===== src/rtl/dff_pipe.sv =====
// dff_pipe: WIDTH-bit, DEPTH-stage stallable delay line with per-stage
// valid flags, flush, selectable tap and occupancy count.
module dff_pipe #(
  parameter int              WIDTH   = 8,
  parameter int              DEPTH   = 4,
  parameter logic [WIDTH-1:0] RST_VAL = '0
) (
  input  logic                       clk,
  input  logic                       rst,
  input  logic                       en,
  input  logic                       flush,
  input  logic [WIDTH-1:0]           d,
  input  logic                       d_valid,
  input  logic [$clog2(DEPTH)-1:0]   tap_sel,
  output logic [WIDTH-1:0]           q,
  output logic                       q_valid,
  output logic [WIDTH-1:0]           tap_q,
  output logic                       tap_valid,
  output logic [$clog2(DEPTH+1)-1:0] occupancy
);

  localparam int TW = $clog2(DEPTH);
  localparam int OW = $clog2(DEPTH+1);

  logic [WIDTH-1:0] data_q [DEPTH];
  logic [WIDTH-1:0] data_d [DEPTH];
  logic [DEPTH-1:0] valid_q;
  logic [DEPTH-1:0] valid_d;

  // Flush only clears the flags; data keeps whatever it held.
  always_comb begin
    data_d  = data_q;
    valid_d = valid_q;
    if (flush) begin
      valid_d = '0;
    end else if (en) begin
      data_d[0] = d;
      for (int i = 1; i < DEPTH; i++) begin
        data_d[i] = data_q[i-1];
      end
      valid_d = {valid_q[DEPTH-2:0], d_valid};
    end
  end

  always_ff @(posedge clk) begin
    if (rst) begin
      for (int i = 0; i < DEPTH; i++) begin
        data_q[i] <= RST_VAL;
      end
      valid_q <= '0;
    end else begin
      data_q  <= data_d;
      valid_q <= valid_d;
    end
  end

  assign q       = data_q[DEPTH-1];
  assign q_valid = valid_q[DEPTH-1];

  // Out-of-range selects (non-power-of-2 DEPTH) fall through to defaults.
  always_comb begin
    tap_q     = RST_VAL;
    tap_valid = 1'b0;
    for (int i = 0; i < DEPTH; i++) begin
      if (tap_sel == TW'(i)) begin
        tap_q     = data_q[i];
        tap_valid = valid_q[i];
      end
    end
  end

  always_comb begin
    occupancy = '0;
    for (int i = 0; i < DEPTH; i++) begin
      occupancy = occupancy + OW'(valid_q[i]);
    end
  end

endmodule

===== config.mk =====
export PLATFORM = asap7
export DESIGN_NAME = dff_pipe
export DESIGN_NICKNAME = d
export VERILOG_FILES = /design/src/rtl/dff_pipe.sv
export SDC_FILE = /design/constraint.sdc
export NUM_CORES = 1
export LEC_CHECK = 0
export ABC_AREA = 1
export BUFFER_PORTS_ARGS = -buffer_cell BUFx2_ASAP7_75t_R
export CORE_UTILIZATION = 40
export CORNER = TC
export DETAILED_ROUTE_END_ITERATION = 12
export REMOVE_ABC_BUFFERS = 1
export SLEW_MARGIN = 10
export SYNTH_ARGS = -nofsm -noshare
export SYNTH_HDL_FRONTEND = slang
export SYNTH_SLANG_ARGS = --single-unit

===== constraint.sdc =====
# times in ps, capacitances in fF
create_clock -name clk -period 350 [get_ports clk]
set_input_delay 17.5 -clock clk [delete_from_list [all_inputs] [get_ports clk]]
set_output_delay 17.5 -clock clk [all_outputs]
set_load 2 [all_outputs]

# After elaboration in Yosys (flattened, before gate mapping)
# Index checks and enable logic that the tools add are counted.
[word_totals]
regBits = 36
[classes]
add_sub_neg = 3
n_eq_ne = 3
n_mux = 8
bitwise = 1
reduce_logical = 3
[ops]
columns = ["operator", "count"]
rows = [
  ["2-to-1 mux 8 bit", 4],
  ["equality test 2 bit (second input constant)", 2],
  ["2-to-1 mux 1 bit", 4],
  ["adder 2 x 1 -> 3 bit", 1],
  ["adder 3 x 1 -> 3 bit", 1],
  ["adder 1 x 1 -> 2 bit", 1],
  ["equality test 2 x 1 -> 1 bit (second input constant)", 1],
  ["logical NOT 2 bit", 1],
  ["AND reduction 2 bit", 1],
  ["OR reduction 2 bit", 1],
  ["NOT 1 bit", 1],
]

# Logic depth before layout (Yosys ltp)
# Gate-level depths: netlist (run 1).
[logic_depth]
depth_word = 5
ltp_mapped = 5
mapped_depth_nobuf = 4

# Least setup slack after synthesis (run 1)
# Ideal clock, no wire load.
[synth_path]
kind = "register -> output"
startpoint = "register valid_q[3]"
endpoint = "output port occupancy[1]"
arrival_time_ps = 211.4
required_time_ps = 332.5
slack_ps = 121.1
stages_incl_launch_ff = 5
n_path_buf = 0
cell_sequence = "DFFHQNx1 -> INVx1 -> FAx1 -> NOR2x1 -> XOR2x2"
[synth_between]
elab_chain_len = 1
[synth_rtl]
columns = ["element", "line", "source"]
rows = [
  ["start, declared", "27", "logic [DEPTH-1:0] valid_q;"],
  ["start signal, assigned", "53", "valid_q <= valid_d;"],
  ["adder 3 x 1 -> 3 bit", "75", "occupancy = occupancy + OW'(valid_q[i]);"],
  ["end, declared", "19", "output logic [$clog2(DEPTH+1)-1:0] occupancy"],
]
# Every way passes these cells.

# Worst setup path after layout (run 1)
[layout_path]
startpoint = "register valid_q[0]"
endpoint = "output port occupancy[1]"
[layout_between]
elab_chain_len = 3
[layout_rtl]
columns = ["element", "line"]
rows = [
  ["adder 1 x 1 -> 2 bit", "75"],
  ["adder 2 x 1 -> 3 bit", "75"],
  ["adder 3 x 1 -> 3 bit", "75"],
]
# Every way passes these cells.

==> reports/metrics.cfg, run 1 <==
[yosys]
synth.distinct_cells = 18
synthTopCellsByCount = 56 x NOR2x1, 36 x DFFHQNx1, 29 x AO21x1, 29 x INVx1, 27 x AOI21x1
synth.largest_area_cell = DFFHQNx1
yosysMostFrequentCell = NOR2x1
synth.top_cell.area_share_pct = 35.0
syn_avg_cell_area_um2 = 0.120
synth-async-reset-ratio_pct = 0
syn-instance-count = 250
ys_ff_latch = 36
yosysWarnings = 1
synth_area_um2 = 30.0
ys_seq_area_share_pct = 35.0
synth_area_leaders = DFFHQNx1 35%, NOR2x1 16%, AOI21x1 10%, AO21x1 8.5%, NOR2x2 6.3%
synthFlopType = DFFHQNx1

[floorplan]
ios = 36
die-area_um2 = 114
die_width_um = 10.7
die_h_um = 10.7
row_count = 31
start_util_pct = 41.8
fp.coreArea_um2 = 71.9

[critical_path]
worstPathArrival_ps = 298
worstSetupPathType = flip-flop to primary output
crit_required_ps = 333
max_stage_delay_ps = 67
slowest_stage = DFFHQNx1
path_cells = INVx1, FAx1, NOR2x1, XOR2x2, BUFx2
crit_fanout = 3
end_kind = primary output
critPathLaunchType = flip-flop

[placed_design]
placed_cell_area_um2 = 32.6
dp_slack_ps = 95.6
numPortBuffers = 35
gp_congestion = 0.522
dp_hpwl_um = 352

[sta]
rsz0062_at_grt = no
finalHoldViolations = 0
setup_slack_ps = 34.6
fin_crit_ps = 315
finClkSkew_ps = 5.27
min_period_over_period_pct = 90.1
finalSetupViolCount = 0
final.setup.tns_ps = 0
fmax_mhz = 3170
holdWs_ps = 2.73
worst_slew_margin_rel_pct = 61.6
slew_violations = 0
max_slew.worst_pin.slew_ps = 123

[global_routing]
gr-total-overflow = 0
m3_usage_pct = 11.8
use_m4_pct = 2.52
grt_max_degree = 34
busiest_layer = M2
grt_pass1_vias = 2010
grt_usage_pct = 6.06
m2_usage_pct = 13.7
grt_pass1_wl_um = 885

[cells_and_area]
area_growth_pct = 15.5
post-route-cell-area_um2 = 34.7
drive_gt1_share_pct = 29.4
antennaDiodeCount = 0
nNetsFinal = 308

[detailed_routing]
routed_wl_um = 539
antenna_left = 0
initialDrtViolationCount = 22
wl_per_cell_um = 1.52
via_per_inst = 5.85
dr.pass1.iters = 2
vias = 2075
drc = 0

[pwr]
cellPowerDensity_nw_per_um2 = 7840
power_leakage_uw = 0.0274
max-vdd-ir-drop_mv = 1.93

[cts]
clk_pin_slew_ps = 38
ctsHtreeMaxLevel = 2
clkLatencyLatePin_ps = 53
cts_root_buffer = BUFx2
cts_tree = built
cts.path.max_buffers = 2
cts_sinks = 36
cts_setup_buffers = 0
cts_made_buffers = 5

[hold_path]
hold_path.class = input port to flip-flop

[run]
max_cap_viol_count = 0

[status]
status = complete, no violations

==> routing by layer <==
metal,up-vias,routed length [µm]
M2,1108,238
M6,0,0
M4,21,40
M7,-,0
M1,861,-
M3,85,242
M5,0,17
==> state kept, by name, indices dropped and copies added, names as in the netlist <==
name and count:
valid_q 4, data_q 24, q 8
==> cells in the final DEF (no fill, tap or decap), types with 3 or more instances in the layout <==
cell type / n
AND3x1: 21
AO21x1: 29
AO21x2: 3
AOI21x1: 27
BUFx2: 59
DFFHQNx1: 36
INVx1: 29
NAND2x1: 7
NOR2x1: 56
NOR2x2: 13
==> power by group <==
part,switching [µW],internal [µW],leakage [µW]
combinational,37.3,26.6,0.0185
clock,42.1,30.5,0.000793
sequential,5.57,130,0.00809
==> repair_timing <==
item                      4_1_cts  5_1_grt
resized for setup               0        0
hold buffers                   18        0
hold endpoints to repair        9        0
==> cells by family (layout without fill, tap and decap cells) <==
group | after synthesis | in the layout | share of synthesized area, %
AOI/OAI and AO/OA | 60 | 60 | 20.4
xor gates and xnor gates | 2 | 2 | 1.07
adders and majority gates | 1 | 1 | 0.680
buffers and inverters | 51 | 94 | 11.0
DFF | 36 | 36 | 35.0
and+or+nand+nor | 100 | 100 | 31.9
==> per-stage QoR <==
| stage | util [%] | instances | total power (µW) |
|---|---|---|---|
| 2_1_floorplan | - | 230 | 184 |
| 3_3_place_gp | 45.4 | 329 | 202 |
| 3_5_place_dp | 45.4 | 329 | 202 |
| 4_1_cts | 48.2 | 355 | 273 |
| 5_1_grt | 48.2 | 355 | 280 |
| 6_report | 48.2 | 355 | 272 |
==> final timing paths <==
| path | from | end | slack (ps) | cells after the start |
|---|---|---|---|---|
| worst max register to register | valid_q[2] | valid_q[2] | 211 | 2 |
| worst min register to register | valid_q[0] | valid_q[0] | 55 | 1 |
| worst min-delay path | flush | valid_q[3] | 3 | 3 |
| worst max-delay path | valid_q[0] | occupancy[1] | 35 | 5 |
==> cell type report <==
| class | instances | area (µm²) |
|---|---|---|
| inverters | 31 | 1.41 |
| flip-flops and latches | 36 | 10.5 |
| clock inverters | 1 | 0.0729 |
| well taps | 62 | 1.81 |
| repair buffers | 55 | 4.04 |
| multi-input cells | 163 | 16.2 |
| clock buffers | 7 | 0.642 |
| fillers | 423 | 37.2 |
==> critical path, delay by kind of cell, from the launching register on <==
family | cells | cell delay (ps)
buf+inv | 2 | 48
flops | 1 | 67
simple gates | 1 | 25
xor+xnor | 1 | 37
fa+ha+maj | 1 | 67
Note: power is estimated with default switching activity, not from simulation.
==> run 2: changes to the inputs <==
BUFFER_PORTS_ARGS = default   (was -buffer_cell BUFx2_ASAP7_75t_R)
DONT_BUFFER_PORTS = 1   (was default)
==> reports/metrics.cfg, run 2 (synthesis gave the netlist of run 1 again) <==
[status]
status = complete, no violations

[cells_and_area]
nNetsFinal = 286
final_cells = 330
antennaDiodeCount = 0
post-route-cell-area_um2 = 32.8
largest_register = data_q
final.fill_count = 414
drive_gt1_share_pct = 22.8
final_util_pct = 45.6
area_growth_pct = 9.18
most-common-layout-cells = 56 x NOR2x1, 37 x BUFx2, 36 x DFFHQNx1
final_common_cell = NOR2x1
largest_reg_flops = 24

[critical_path]
r2r-start = valid_q[2]
worstSetupPathType = flip-flop to primary output
path_cells = INVx1, FAx1, NOR2x1, XOR2x2
worstPathArrival_ps = 279
slowest_stage = FAx1
crit_fanout = 3
max_stage_delay_ps = 67
startpoint = valid_q[0]
crit_required_ps = 333
end_kind = primary output
critPathLaunchType = flip-flop

[sta]
fin_crit_ps = 296
fmax_mhz = 3370
finalHoldViolations = 0
slew_violations = 0
finalSetupViolCount = 0
min_period_over_period_pct = 84.7
worst_slew_margin_rel_pct = 61.2
max_slew.worst_pin.slew_ps = 124
finClkSkew_ps = 3.64
final.setup.tns_ps = 0
rsz0062_at_grt = no
setup_slack_ps = 53.7

[global_routing]
grt_usage_pct = 6.32
gr-total-overflow = 0
grt_pass1_wl_um = 903
grt_pass1_vias = 1986
grt_max_degree = 34

[detailed_routing]
antenna_left = 0
vias = 1979
initialDrtViolationCount = 41
routed_wl_um = 545
drc = 0
wl_per_cell_um = 1.65
dr.pass1.iters = 3
via_per_inst = 6.00

[floorplan]
start_util_pct = 41.8
die-area_um2 = 114
fp.coreArea_um2 = 71.9
die_h_um = 10.7
die_width_um = 10.7
ios = 36
row_count = 31

[cts]
cts_root_buffer = BUFx2
clk_pin_slew_ps = 31
cts_sinks = 36
ctsHtreeMaxLevel = 2
cts.path.max_buffers = 2
cts_made_buffers = 5
cts_tree = built
clkLatencyLatePin_ps = 51

[pwr]
cellPowerDensity_nw_per_um2 = 7440
max-vdd-ir-drop_mv = 1.88
clockPowerShare_pct = 21.2
power_leakage_uw = 0.0256
pwr-share-seq_pct = 55.5
p_switching_uw = 76.7
combinationalPowerShare_pct = 23.3
p_sw_share_pct = 31.5
p_int_uw = 167

[placed_design]
dp_slack_ps = 113
gp_congestion = 0.513
placed_cell_area_um2 = 30.1
dp.cells = 293
numPortBuffers = 0
dp_hpwl_um = 349

[run]
max_cap_viol_count = 0

[hold_path]
worstHoldStart = flush
hold_path.class = input port to flip-flop

## run 2: layer usage
metal  wire length [µm]  part of all wire (%)  global-route usage, %  vias to the layer above
M7                    0                     0                      0                        -
M6                    0                     0                      0                        0
M5                   21                   3.9                   1.76                        0
M4                   44                   8.1                   2.70                       26
M3                  266                    49                   12.8                       84
M2                  213                    39                   13.6                     1055
M1                    -                     -                      -                      814
## run 2: worst paths after layout
kind | to | slack (ps) | depth (start not counted)
worst max-delay path | occupancy[1] | 54 | 4
worst min-delay path | valid_q[2] | 7 | 3
worst max register to register | valid_q[2] | 211 | 2
worst min register to register | valid_q[3] | 67 | 2
## run 2: critical path: cells and delay by family (launching register included)
family	cells	cell delay, ps
flip-flops	1	66
AND/OR/NAND/NOR	1	25
adder cells (fa/ha/maj)	1	67
buffers and inverters	1	28
XOR/XNOR	1	41
## run 2: cell type report
class	instances	area, µm²	share of cell area (%)
Clock buffer	5	0.365	1.11
Inverter	31	1.41	4.32
Multi-Input combinational cell	163	16.2	49.4
Sequential cell	36	10.5	32.0
Tap cell	62	1.81	5.52
Timing Repair Buffer	33	2.48	7.57
## run 2: metrics by stage
| step | power (µW) | hold slack, ps |
|---|---|---|
| final | 244 | 7.22 |
| after global routing | 252 | 5.04 |
| after global placement | 189 | 25.6 |
| after floorplan | 184 | 24.2 |
| after CTS | 245 | 4.73 |
| after detailed placement | 189 | 25.7 |
## run 2: what timing repair did
| action | 4_1_cts | 5_1_grt |
|---|---|---|
| setup buffers | 0 | 0 |
| gates resized for setup | 0 | 0 |
| endpoints found under the hold margin | 36 | 0 |
| hold buffers | 32 | 0 |
## run 2: power groups by stage
| stage | logic, µW | registers (µW) | clock network, µW |
|---|---|---|---|
| finish | 56.7 | 135 | 51.7 |
| global route | 60.1 | 136 | 56.1 |
| CTS | 57.3 | 135 | 52.7 |
| detailed placement | 48.3 | 141 | 0 |
| global placement | 48.1 | 141 | 0 |
| floorplan | 44.2 | 140 | 0 |
